--- config.mk ---
export PLATFORM = asap7
export DESIGN_NAME = ps2_host_phy
export DESIGN_NICKNAME = d
export VERILOG_FILES = /design/src/rtl/ps2_host_phy_pkg.sv /design/src/rtl/ps2_host_phy_line_filter.sv /design/src/rtl/ps2_host_phy.sv
export SDC_FILE = /design/constraint.sdc
export NUM_CORES = 1
export LEC_CHECK = 0
export BUFFER_PORTS_ARGS = -buffer_cell BUFx4_ASAP7_75t_R
export CAP_MARGIN = 20
export CORE_MARGIN = 1.2
export CORE_UTILIZATION = 45
export CORNER = TC
export DETAILED_ROUTE_END_ITERATION = 8
export GPL_TIMING_DRIVEN = 1
export PLACE_DENSITY_LB_ADDON = 0.08
export SYNTH_ARGS = -nofsm -noshare
export SYNTH_HDL_FRONTEND = slang
export SYNTH_HIERARCHICAL = 1
export SYNTH_MINIMUM_KEEP_SIZE = 0
export SYNTH_SLANG_ARGS = --single-unit
--- constraint.sdc ---
# times in ps, capacitances in fF
create_clock -name clk -period 390 [get_ports clk]
set_input_delay 97.5 -clock clk [delete_from_list [all_inputs] [get_ports clk]]
set_output_delay 97.5 -clock clk [all_outputs]
set_load 2 [all_outputs]
--- src/rtl/ps2_host_phy_pkg.sv ---
// Shared definitions for the PS/2 host PHY: FSM states, frame bit indices, helpers.
// Latency: n/a (types, constants and pure functions only).
// Backpressure: n/a.
package ps2_host_phy_pkg;

    // Protocol engine states
    typedef enum logic [2:0] {
        ST_IDLE    = 3'd0,
        ST_RX      = 3'd1,
        ST_TX_INH  = 3'd2,
        ST_TX_RTS  = 3'd3,
        ST_TX_BITS = 3'd4,
        ST_TX_ACK  = 3'd5,
        ST_TX_WAIT = 3'd6
    } state_t;

    // Bit positions after the start bit: 0..7 data, 8 parity, 9 stop
    localparam logic [3:0] BIT_PARITY = 4'd8;
    localparam logic [3:0] BIT_STOP   = 4'd9;

    // Cycle count for a duration in microseconds at a given clock rate
    function automatic int us_to_cyc(input int clk_rate, input int us);
        return (clk_rate / 1000000) * us;
    endfunction

    // Parity bit that makes the nine transmitted bits contain an odd number of ones
    function automatic logic odd_parity(input logic [7:0] b);
        return ~(^b);
    endfunction

endpackage

--- src/rtl/ps2_host_phy_line_filter.sv ---
// Conditions one asynchronous PS/2 pin: 2-flop synchroniser then a run-length glitch filter.
// Latency: 2 sync cycles + FILTER_LEN cycles from pin change to lvl change.
// Backpressure: none; free-running sampler.
module ps2_host_phy_line_filter #(
    parameter int FILTER_LEN = 4
) (
    input  logic clk,
    input  logic reset,
    input  logic pin_in,
    output logic lvl
);

    localparam int CW = $clog2(FILTER_LEN + 1);

    logic          sync1_q, sync1_d;
    logic          sync2_q, sync2_d;
    logic          filt_q,  filt_d;
    logic [CW-1:0] cnt_q,   cnt_d;

    // Accept a new level only after FILTER_LEN consecutive synced samples disagree with the current one
    always_comb begin
        sync1_d = pin_in;
        sync2_d = sync1_q;
        filt_d  = filt_q;
        cnt_d   = '0;
        if (sync2_q != filt_q) begin
            if (cnt_q == CW'(FILTER_LEN - 1)) begin
                filt_d = sync2_q;
            end else begin
                cnt_d = cnt_q + CW'(1);
            end
        end
    end

    // Idle bus is high, so the synchroniser and filter come out of reset released
    always_ff @(posedge clk or negedge reset) begin
        if (!reset) begin
            sync1_q <= 1'b1;
            sync2_q <= 1'b1;
            filt_q  <= 1'b1;
            cnt_q   <= '0;
        end else begin
            sync1_q <= sync1_d;
            sync2_q <= sync2_d;
            filt_q  <= filt_d;
            cnt_q   <= cnt_d;
        end
    end

    assign lvl = filt_q;

endmodule

--- src/rtl/ps2_host_phy.sv ---
// PS/2 host bit engine: device frames -> bytes, bytes -> host-to-device frames with ack check.
// Latency: produce 1 cycle after the filtered stop-bit fall; consume 1 cycle after IDLE accepts.
// Backpressure: a byte is taken only in IDLE with the clock line high; RX start has priority.
module ps2_host_phy
    import ps2_host_phy_pkg::*;
#(
    parameter int CLK_RATE   = 50000000,
    parameter int INHIBIT_US = 100,
    parameter int TIMEOUT_US = 2000,
    parameter int FILTER_LEN = 4
) (
    input  logic       clk,
    input  logic       reset,
    input  logic       ps2_clk_in,
    output logic       ps2_clk_pd,
    input  logic       ps2_dat_in,
    output logic       ps2_dat_pd,
    input  logic [7:0] bs_data_in,
    input  logic       bs_data_in_valid,
    output logic       bs_data_in_consume,
    output logic [7:0] bs_data_out,
    output logic       bs_data_out_produce,
    output logic       rx_err,
    output logic       tx_err
);

    localparam int INH_CYC = us_to_cyc(CLK_RATE, INHIBIT_US);
    localparam int TO_CYC  = us_to_cyc(CLK_RATE, TIMEOUT_US);
    localparam int MAX_CYC = (INH_CYC > TO_CYC) ? INH_CYC : TO_CYC;
    localparam int CNT_W   = $clog2(MAX_CYC) + 1;

    // Inhibit load is two short: the final inhibit cycle is spent in TX_RTS with data already low
    localparam logic [CNT_W-1:0] INH_LOAD = CNT_W'((INH_CYC >= 2) ? (INH_CYC - 2) : 0);
    localparam logic [CNT_W-1:0] TO_LOAD  = CNT_W'(TO_CYC - 1);

    logic clk_lvl;
    logic dat_lvl;
    logic clk_fall;

    ps2_host_phy_line_filter #(.FILTER_LEN(FILTER_LEN)) u_clk_filt (
        .clk    (clk),
        .reset  (reset),
        .pin_in (ps2_clk_in),
        .lvl    (clk_lvl)
    );

    ps2_host_phy_line_filter #(.FILTER_LEN(FILTER_LEN)) u_dat_filt (
        .clk    (clk),
        .reset  (reset),
        .pin_in (ps2_dat_in),
        .lvl    (dat_lvl)
    );

    state_t           state_q,   state_d;
    logic [CNT_W-1:0] cnt_q,     cnt_d;
    logic [3:0]       bitcnt_q,  bitcnt_d;
    logic [7:0]       rx_sh_q,   rx_sh_d;
    logic             rx_par_q,  rx_par_d;
    logic [9:0]       tx_sh_q,   tx_sh_d;
    logic             clk_prev_q, clk_prev_d;
    logic             clk_pd_q,  clk_pd_d;
    logic             dat_pd_q,  dat_pd_d;
    logic [7:0]       out_q,     out_d;
    logic             produce_q, produce_d;
    logic             consume_q, consume_d;
    logic             rx_err_q,  rx_err_d;
    logic             tx_err_q,  tx_err_d;

    logic             cnt_zero;
    logic [CNT_W-1:0] cnt_dec;

    assign clk_fall = clk_prev_q & ~clk_lvl;
    assign cnt_zero = (cnt_q == '0);
    assign cnt_dec  = cnt_q - CNT_W'(1);

    // Next-state, shifter, counter and registered-output logic of the frame engine
    always_comb begin
        state_d    = state_q;
        cnt_d      = cnt_q;
        bitcnt_d   = bitcnt_q;
        rx_sh_d    = rx_sh_q;
        rx_par_d   = rx_par_q;
        tx_sh_d    = tx_sh_q;
        clk_prev_d = clk_lvl;
        clk_pd_d   = clk_pd_q;
        dat_pd_d   = dat_pd_q;
        out_d      = out_q;
        produce_d  = 1'b0;
        consume_d  = 1'b0;
        rx_err_d   = 1'b0;
        tx_err_d   = 1'b0;

        case (state_q)
            ST_IDLE: begin
                clk_pd_d = 1'b0;
                dat_pd_d = 1'b0;
                // A device start bit beats a pending TX byte; the byte stays upstream
                if (clk_fall && !dat_lvl) begin
                    state_d  = ST_RX;
                    bitcnt_d = '0;
                    cnt_d    = TO_LOAD;
                end else if (bs_data_in_valid && clk_lvl) begin
                    tx_sh_d   = {1'b1, odd_parity(bs_data_in), bs_data_in};
                    consume_d = 1'b1;
                    clk_pd_d  = 1'b1;
                    cnt_d     = INH_LOAD;
                    state_d   = ST_TX_INH;
                end
            end

            ST_RX: begin
                if (clk_fall) begin
                    cnt_d    = TO_LOAD;
                    bitcnt_d = bitcnt_q + 4'd1;
                    if (bitcnt_q < BIT_PARITY) begin
                        rx_sh_d = {dat_lvl, rx_sh_q[7:1]};
                    end else if (bitcnt_q == BIT_PARITY) begin
                        rx_par_d = dat_lvl;
                    end else begin
                        if ((^{rx_sh_q, rx_par_q}) && dat_lvl) begin
                            out_d     = rx_sh_q;
                            produce_d = 1'b1;
                        end else begin
                            rx_err_d = 1'b1;
                        end
                        state_d = ST_IDLE;
                    end
                end else if (cnt_zero) begin
                    rx_err_d = 1'b1;
                    clk_pd_d = 1'b0;
                    dat_pd_d = 1'b0;
                    state_d  = ST_IDLE;
                end else begin
                    cnt_d = cnt_dec;
                end
            end

            ST_TX_INH: begin
                if (cnt_zero) begin
                    dat_pd_d = 1'b1;
                    state_d  = ST_TX_RTS;
                end else begin
                    cnt_d = cnt_dec;
                end
            end

            ST_TX_RTS: begin
                // Data is low; releasing the clock hands the bus to the device
                clk_pd_d = 1'b0;
                bitcnt_d = '0;
                cnt_d    = TO_LOAD;
                state_d  = ST_TX_BITS;
            end

            ST_TX_BITS: begin
                if (clk_fall) begin
                    cnt_d    = TO_LOAD;
                    dat_pd_d = ~tx_sh_q[bitcnt_q];
                    bitcnt_d = bitcnt_q + 4'd1;
                    if (bitcnt_q == BIT_STOP) begin
                        state_d = ST_TX_ACK;
                    end
                end else if (cnt_zero) begin
                    tx_err_d = 1'b1;
                    clk_pd_d = 1'b0;
                    dat_pd_d = 1'b0;
                    state_d  = ST_IDLE;
                end else begin
                    cnt_d = cnt_dec;
                end
            end

            ST_TX_ACK: begin
                if (clk_fall) begin
                    tx_err_d = dat_lvl;
                    cnt_d    = TO_LOAD;
                    state_d  = ST_TX_WAIT;
                end else if (cnt_zero) begin
                    tx_err_d = 1'b1;
                    clk_pd_d = 1'b0;
                    dat_pd_d = 1'b0;
                    state_d  = ST_IDLE;
                end else begin
                    cnt_d = cnt_dec;
                end
            end

            ST_TX_WAIT: begin
                if (clk_lvl && dat_lvl) begin
                    state_d = ST_IDLE;
                end else if (cnt_zero) begin
                    tx_err_d = 1'b1;
                    clk_pd_d = 1'b0;
                    dat_pd_d = 1'b0;
                    state_d  = ST_IDLE;
                end else begin
                    cnt_d = cnt_dec;
                end
            end

            default: begin
                clk_pd_d = 1'b0;
                dat_pd_d = 1'b0;
                state_d  = ST_IDLE;
            end
        endcase
    end

    // Single state register; async reset releases both lines immediately
    always_ff @(posedge clk or negedge reset) begin
        if (!reset) begin
            state_q    <= ST_IDLE;
            cnt_q      <= '0;
            bitcnt_q   <= '0;
            rx_sh_q    <= '0;
            rx_par_q   <= 1'b0;
            tx_sh_q    <= '0;
            clk_prev_q <= 1'b1;
            clk_pd_q   <= 1'b0;
            dat_pd_q   <= 1'b0;
            out_q      <= '0;
            produce_q  <= 1'b0;
            consume_q  <= 1'b0;
            rx_err_q   <= 1'b0;
            tx_err_q   <= 1'b0;
        end else begin
            state_q    <= state_d;
            cnt_q      <= cnt_d;
            bitcnt_q   <= bitcnt_d;
            rx_sh_q    <= rx_sh_d;
            rx_par_q   <= rx_par_d;
            tx_sh_q    <= tx_sh_d;
            clk_prev_q <= clk_prev_d;
            clk_pd_q   <= clk_pd_d;
            dat_pd_q   <= dat_pd_d;
            out_q      <= out_d;
            produce_q  <= produce_d;
            consume_q  <= consume_d;
            rx_err_q   <= rx_err_d;
            tx_err_q   <= tx_err_d;
        end
    end

    assign ps2_clk_pd          = clk_pd_q;
    assign ps2_dat_pd          = dat_pd_q;
    assign bs_data_in_consume  = consume_q;
    assign bs_data_out         = out_q;
    assign bs_data_out_produce = produce_q;
    assign rx_err              = rx_err_q;
    assign tx_err              = tx_err_q;

endmodule
==> results of run 1 <==
cell families after synthesis:
kind of cell / after synthesis
compound gates: 131
xor+xnor: 20
buf+inv: 71
flops: 71
other cells: 3
simple gates: 119
critical path, cell delays in order, from the launching register on:
cell                     delay (ps)
DFFASRHQNx1_ASAP7_75t_R          74
BUFx3_ASAP7_75t_R                40
INVx1_ASAP7_75t_R                33
OR4x1_ASAP7_75t_R                47
OR3x1_ASAP7_75t_R                63
NOR3x2_ASAP7_75t_R               37
OA21x2_ASAP7_75t_R               31
cell usage in the layout, fill, tap and decap left out, types with 3 or more instances in the layout:
master and count:
XOR2x2_ASAP7_75t_R 5, AO21x1_ASAP7_75t_R 45, NOR2x1_ASAP7_75t_R 19, AND3x1_ASAP7_75t_R 18, AOI21x1_ASAP7_75t_R 15, BUFx3_ASAP7_75t_R 9
NAND2x1_ASAP7_75t_R 22, AND2x2_ASAP7_75t_R 16, OA21x2_ASAP7_75t_R 29, OR4x1_ASAP7_75t_R 12, OA211x2_ASAP7_75t_R 10, AO21x2_ASAP7_75t_R 3
OAI21x1_ASAP7_75t_R 12, AO22x1_ASAP7_75t_R 4, OR3x1_ASAP7_75t_R 10, BUFx4_ASAP7_75t_R 35, AOI22x1_ASAP7_75t_R 6, OR2x2_ASAP7_75t_R 5
BUFx2_ASAP7_75t_R 4, AND4x1_ASAP7_75t_R 8, TIEHIx1_ASAP7_75t_R 71, XNOR2x2_ASAP7_75t_R 14, DFFASRHQNx1_ASAP7_75t_R 71, INVx1_ASAP7_75t_R 49
worst paths after layout:
check	startpoint	to	slack, ps
worst max-delay path	state_q[1]	bs_data_out[6]	41
worst min-delay path	ps2_dat_in	u_dat_filt/sync1_q	41
worst max register to register	state_q[1]	bs_data_out[6]	41
worst min register to register	u_dat_filt/sync1_q	u_dat_filt/sync2_q	47
max in group asynchronous	reset	u_clk_filt/sync1_q	236
min in group asynchronous	reset	cnt_q[6]	63
where the power goes:
part           internal [mW]  leakage, nW  switching (mW)  total [mW]
clock                 0.0706         1.89          0.0712       0.142
combinational          0.369         31.1           0.396       0.765
sequential             0.310         12.0          0.0891       0.399
cells in the mapped netlist, types with 8 or more instances:
| master | n | area share, % |
|---|---|---|
| NOR2x1_ASAP7_75t_R | 19 | 2.8 |
| OA21x2_ASAP7_75t_R | 29 | 5.0 |
| OAI21x1_ASAP7_75t_R | 12 | 2.3 |
| INVx1_ASAP7_75t_R | 49 | 3.6 |
| AOI21x1_ASAP7_75t_R | 15 | 2.9 |
| AND2x2_ASAP7_75t_R | 16 | 2.3 |
| OA211x2_ASAP7_75t_R | 10 | 2.0 |
| BUFx2_ASAP7_75t_R | 14 | 1.7 |
| NAND2x1_ASAP7_75t_R | 22 | 3.2 |
| AND3x1_ASAP7_75t_R | 18 | 2.6 |
| AND4x1_ASAP7_75t_R | 8 | 1.4 |
| OR3x1_ASAP7_75t_R | 10 | 1.5 |
| AO21x1_ASAP7_75t_R | 45 | 6.6 |
| DFFASRHQNx1_ASAP7_75t_R | 71 | 45 |
| XNOR2x2_ASAP7_75t_R | 14 | 3.8 |
| OR4x1_ASAP7_75t_R | 12 | 2.0 |
area by class of cell:
| type | count | area, µm² |
|---|---|---|
| clock buffer | 15 | 1.59 |
| fill | 726 | 61.4 |
| inverter | 49 | 2.14 |
| multi-input combinational | 270 | 28.7 |
| sequential | 71 | 26.9 |
| tap | 84 | 2.45 |
| tie | 71 | 3.11 |
| timing repair buffer | 35 | 3.44 |
metal layers:
layer / GRT usage, % / vias up / share of wire, %
M1: - / 1528 / -
M2: 17.0 / 2316 / 43
M3: 12.6 / 197 / 47
M4: 1.72 / 28 / 7.3
M5: 2.71 / 0 / 2.8
M6: 0 / 0 / 0
M7: 0 / - / 0
flip-flops by register name, summed over array words and instances (netlist names), 3 cells and up:
signal	count
bitcnt_q	4
u_dat_filt/cnt_q	3
tx_sh_q	10
state_q	3
cnt_q	18
bs_data_out	8
u_clk_filt/cnt_q	3
rx_sh_q	8
through the flow:
| step | setup WS (ps) | std cells |
|---|---|---|
| finish | 40.6 | 595 |
| global placement | 46.3 | 580 |
| CTS | 41.7 | 595 |
| global route | 29.4 | 595 |
| floorplan | 71.0 | 483 |
| detailed placement | 40.2 | 580 |
==> parameters.txt, run 1 <==
Parameter                              Value

Floorplanning
  Area enclosed by the die boundary    194 µm²
  I/O pin cnt    27
  Core region area    130 µm²
  Die Span Y    13.9 µm
  Core Rows    42
  Chip Width    13.9 µm
  Initial Util    46.1%

Timing
  Worst slew margin    43.5%
  Transition at the pin with the smallest max-transition slack    181 ps
  Final critical-path required period    349 ps
  Final Max Tran Viols    0
  Period utilisation layout    89.6%
  Setup TNS after final layout    0 ps
  Achievable clock frequency    2860 MHz
  Clock Skews    4.06 ps
  Total count of hold-check failures in the final report    0
  Unrepaired setup endpoints after global routing    no
  Worst slack on hold paths    40.9 ps
  Setup-failing EPs final    0

Global routing
  Total GRT Usage    6.90%
  Global route total overflow    0
  First-pass GRT wire length    1720 µm
  Number of global-route vias before repair    3596
  Largest net degree at the start of global routing    72

Routing
  Via count    4069
  Vias per inst    6.84
  Count of nets left with antenna violations after detail routing    0
  Wire length on M2    449 µm
  DR WL M4    77 µm
  Wire length after detailed routing    1060 µm
  DRC violations left    0
  Avg WL per Cell    1.77 µm
  Amount of wire on M3 after detailed routing    498 µm
  First-iteration detailed-routing DRC count    79
  Number of iterations in the first detailed-routing pass    3

Clocking
  CTS hold repair buffers    0
  H-tree depth    3
  Longest Clk Path Bufs    2
  TritonCTS Buffers    9
  Clock slew at the register clock pins of the worst setup and hold paths    21 ps
  TritonCTS clock tree    built
  Clock latency reported for the late side of the worst-skew pair    63 ps
  CTS Root Cell    BUFx4_ASAP7_75t_R
  CTS sink count    71
  PostCTS Resize Cnt    0
  Buffers inserted during post-CTS setup optimization    0

Synth
  Per-instance average area after synthesis    0.144 µm²
  Primary flip-flop cell chosen by synthesis mapping    DFFASRHQNx1_ASAP7_75t_R
  Total number of yosys warnings    34
  Simple-gate portion of the synthesized area    19.4%
  Largest family of logic cells by synthesized area    compound AO/OA/AOI/OAI gates
  FFs w/ async S/R, synth    100%
  Share of synthesized cell area in full adder, half adder and majority cells    0%
  Register area share after synthesis    45.0%
  Netlist area before placement    59.8 µm²
  Xor and xnor area share after synthesis    5.39%
  Number of unique standard cell types used by synthesis    38
  Synthesized-area fraction occupied by ao, oa, aoi and oai cells    23.3%
  Number of synthesized register bits    71
  Number of cells produced by synthesis    415

Critical path
  Worst setup SP type    flop
  Critical Path Sink Type    flop
  Setup Crit Path Kind    flop to flop
  Worst reg-to-reg path cell count    6
  Critical path required time    435 ps
  Critical path fanouts, max    14
  Data arrival time of the critical path    395 ps

Final layout
  Fraction of final layout cells sized beyond drive strength 1    27.2%
  Utilization of the core after routing    52.7%
  Antenna diode count    0
  Finished layout cell area    68.4 µm²
  Final layout net count    520
  Syn-to-layout area delta    14.4%

Hold path
  Worst min-delay path class    primary input to flop
  Hold Crit Depth    1

Run
  Count of max-cap constraint violations    0

Power and ir drop
  Final total power    1.31 mW
  Worst ir drop on vdd    6.04 mV
  Static leakage    45.0 nW
  Pwr dens    19100 nW/µm²

Run status
  Run status    finished clean

Placed design
  Count of input and output buffers    26
  Post-Place Cell Area    66.8 µm²
  HPWL after detailed placement    725 µm
  Routability Congestion    0.565
No activity file was read; power rests on OpenSTA's default activity.
==> inputs of run 2 (changes only) <==
--- a/config.mk
+++ b/config.mk
@@ -5,6 +5,7 @@
 export SDC_FILE = /design/constraint.sdc
 export NUM_CORES = 1
 export LEC_CHECK = 0
+export ABC_AREA = 1
 export BUFFER_PORTS_ARGS = -buffer_cell BUFx4_ASAP7_75t_R
 export CAP_MARGIN = 20
 export CORE_MARGIN = 1.2
==> constraint.sdc (replaced) <==
# times in ps, capacitances in fF
create_clock -name clk -period 390 [get_ports clk]
set_input_delay 97.5 -clock clk [delete_from_list [all_inputs] [get_ports clk]]
set_output_delay 97.5 -clock clk [all_outputs]
set_load 1 [all_outputs]
==> run 2 against run 1 <==
Sequential power shrank 20%. Clock-buffer cell count unchanged. Global-route usage is 0.14 points lower. Clock power up 16%. Core utilization is 0.45 points higher. Sequential share of layout area fell by 4.3 points. Critical path depth up 3. Final cell count rose by 12%. Via count shrank 0.59%. Total power is 18% lower. Combinational power is 24% lower. Register-to-register slack gained 7 ps.
==> parameters.txt, run 2 <==
Parameter                              Value

Run status
  Run status    finished clean

Routing
  Vias per inst    6.06 (-11%)
  First-iteration detailed-routing DRC count    73 (-7.6%)
  Count of nets left with antenna violations after detail routing    0 (unchanged)
  Wire length after detailed routing    1100 µm (+4.1%)
  Number of iterations in the first detailed-routing pass    3 (unchanged)
  Avg WL per Cell    1.65 µm (-7.2%)
  Amount of wire on M3 after detailed routing    531 µm (+6.6%)
  DRC violations left    0 (unchanged)
  Via count    4045 (-0.59%)
  Highest routed metal layer    M5
  Wire length on M2    459 µm (+2.2%)
  DR WL M4    72 µm (-6.5%)

Clocking
  CTS hold repair buffers    0 (unchanged)
  CTS sink count    71 (unchanged)
  CTS Root Cell    BUFx4_ASAP7_75t_R
  Longest Clk Path Bufs    2 (unchanged)
  H-tree depth    3 (unchanged)
  TritonCTS clock tree    built
  PostCTS Resize Cnt    0 (unchanged)
  Clock latency reported for the late side of the worst-skew pair    63 ps (about the same)
  TritonCTS Buffers    9 (unchanged)
  Clock slew at the register clock pins of the worst setup and hold paths    23 ps (+2 ps)
  Buffers inserted during post-CTS setup optimization    0 (unchanged)

Timing
  Achievable clock frequency    2920 MHz (+2.1%)
  Setup TNS after final layout    0 ps (unchanged)
  Unrepaired setup endpoints after global routing    no
  Final critical-path required period    342 ps (-7.28 ps)
  Period utilisation layout    87.7% (-1.9 points)
  Total count of hold-check failures in the final report    0 (unchanged)
  Transition at the pin with the smallest max-transition slack    144 ps (-36.6 ps)
  Setup-failing EPs final    0 (unchanged)
  Clock Skews    4.16 ps (+0.101 ps)
  Worst slew margin    54.9% (+11 points)
  Final Max Tran Viols    0 (unchanged)

Floorplanning
  Chip Width    14.6 µm (+5.0%)
  Die Span Y    14.6 µm (+5.0%)
  I/O pin cnt    27 (unchanged)
  Core region area    144 µm² (+11%)
  Core Rows    44 (+4.8%)
  Area enclosed by the die boundary    214 µm² (+10%)
  Initial Util    46.6% (+0.54 points)

Synth
  Register area share after synthesis    40.0% (-5.0 points)
  Cell with the most instances after synthesis    DFFASRHQNx1_ASAP7_75t_R
  Post-synth top cells    DFFASRHQNx1_ASAP7_75t_R, INVx1_ASAP7_75t_R, NAND2x1_ASAP7_75t_R
  Primary flip-flop cell chosen by synthesis mapping    DFFASRHQNx1_ASAP7_75t_R
  Number of unique standard cell types used by synthesis    39 (+2.6%)
  Number of synthesized register bits    71 (unchanged)
  Fraction of synthesized cell area taken by the top area cell type    40.0% (-5.0 points)
  Post-synthesis cell type with the largest combined area    DFFASRHQNx1_ASAP7_75t_R
  FFs w/ async S/R, synth    100% (unchanged)
  Total number of yosys warnings    34 (unchanged)
  Netlist area before placement    67.3 µm² (+12%)
  Cells taking the most area after synthesis    DFFASRHQNx1_ASAP7_75t_R, NAND2x1_ASAP7_75t_R, NOR2x1_ASAP7_75t_R
  Number of cells produced by synthesis    472 (+14%)
  Per-instance average area after synthesis    0.142 µm² (-1.1%)

Final layout
  Leading registers by flop count    cnt_q (18), tx_sh_q (10)
  Antenna diode count    0 (unchanged)
  Fraction of final layout cells sized beyond drive strength 1    23.7% (-3.5 points)
  Final layout net count    587 (+13%)
  Max FFs per register    18 (unchanged)
  Syn-to-layout area delta    14.0%
  Most used cells in the layout excluding fill and tap cells    DFFASRHQNx1_ASAP7_75t_R, TIEHIx1_ASAP7_75t_R, INVx1_ASAP7_75t_R
  Fill count    777 (+7.0%)
  Multi-input gate area in the final layout    35.2 µm² (+23%)
  Cell Count, Final, Fillers Out    667 (+12%)
  Largest register by flop count    cnt_q
  Footprint of the flip-flops and latches    26.9 µm² (unchanged)

Placed design
  Count of input and output buffers    26 (unchanged)
  Placed insts    651 (+12%)
  HPWL after detailed placement    853 µm (+18%)
  Routability Congestion    0.552 (-2.3%)

Critical path
  Critical path required time    434 ps (-2 ps)
  Buffers and inverters on the worst path    2 (unchanged)
  Critical-path top delay cell    DFFASRHQNx1_ASAP7_75t_R
  Cell repeated most along the worst path    NOR2x2_ASAP7_75t_R
  Worst setup SP type    flop
  Setup Crit Path Kind    flop to flop
  Critical path fanouts, max    11 (-3)
  Critical Path Sink Type    flop
  Data arrival time of the critical path    386 ps (-9 ps)
  Largest stage delay on the critical path    73 ps (about the same)
  Critical path's top delay family    simple AND/OR/NAND/NOR gates
  Series of cell instances along the critical path    INVx2 > NOR2x2 > AND2x4 > NOR2x2 > NAND2x2 > NAND2x2 > BUFx3 > NOR2x2 > AOI22x1

Global routing
  First-pass GRT wire length    1850 µm (+7.2%)
  Total GRT Usage    6.76% (-0.14 points)
  Number of global-route vias before repair    3900 (+8.5%)
  Largest net degree at the start of global routing    53 (-26%)
  Global route total overflow    0 (unchanged)

Hold path
  Worst min-delay path class    primary input to flop

Power and ir drop
  Worst ir drop on vdd    3.05 mV (-49%)
  Static leakage    53.4 nW (+19%)
  Pwr dens    13900 nW/µm² (-27%)
  Final total power    1.07 mW (-18%)

Run
  Count of max-cap constraint violations    0 (unchanged)
## run 2: cell count changes after synthesis, moves of 12 or more
cell,previous run,this run
AOI21x1_ASAP7_75t_R,15,28
INVx1_ASAP7_75t_R,49,65
NAND2x1_ASAP7_75t_R,22,51
NOR2x1_ASAP7_75t_R,19,43
NOR2x2_ASAP7_75t_R,1,15
OA21x2_ASAP7_75t_R,29,7
OAI21x1_ASAP7_75t_R,12,24
## run 2: worst paths after layout
check | to | startpoint | depth (start not counted) | slack, ps
min | u_dat_filt/sync1_q | ps2_dat_in | 1 | 40
min in group asynchronous | bs_data_out[2] | reset | 1 | 54
min reg2reg | u_dat_filt/sync2_q | u_dat_filt/sync1_q | 1 | 46
max in group asynchronous | tx_sh_q[4] | reset | 2 | 242
max | cnt_q[1] | u_clk_filt/lvl | 9 | 48
max reg2reg | cnt_q[1] | u_clk_filt/lvl | 9 | 48
## run 2: report_power, final
group / internal [mW] / leakage (nW) / total [mW] / switching (mW)
Sequential: 0.256 / 11.4 / 0.320 / 0.0646
Combinational: 0.236 / 39.4 / 0.582 / 0.345
Clock: 0.0917 / 2.55 / 0.165 / 0.0734
## run 2: area by class of cell
class                   instances  area share (%)
flip-flops and latches         71            35.1
clock buffers                  15            2.51
multi-input cells             313            45.9
repair buffers                 34            4.37
clock inverters                 1          0.0951
inverters                      74            4.58
well taps                      88            3.35
tie cells                      71            4.05
## run 2: logic make-up after synthesis
family	Yosys count	synth area share, %
buffers and inverters	85	7.41
XOR/XNOR	26	6.31
AO/OA/AOI/OAI	103	16.6
other	3	0.195
flip-flops	71	40.0
AND/OR/NAND/NOR	184	29.4
## run 2: stage by stage
step / util, % / area, µm² / hold slack, ps / setup slack (ps)
after global placement: 51.7 / 74.7 / 46.8 / 52.2
after CTS: 53.1 / 76.7 / 37.3 / 49.5
after global routing: 53.1 / 76.7 / 34.0 / 34.9
final: 53.1 / 76.7 / 39.7 / 47.9
after floorplan: - / 70.2 / 46.6 / 79.5
after detailed placement: 51.7 / 74.7 / 48.5 / 48.7
## run 2: per-layer routing
metal / vias to the layer above / track usage (%)
M2: 2264 / 15.9
M1: 1617 / -
M5: 0 / 2.67
M4: 29 / 1.80
M6: 0 / 0
M7: - / 0
M3: 135 / 12.9
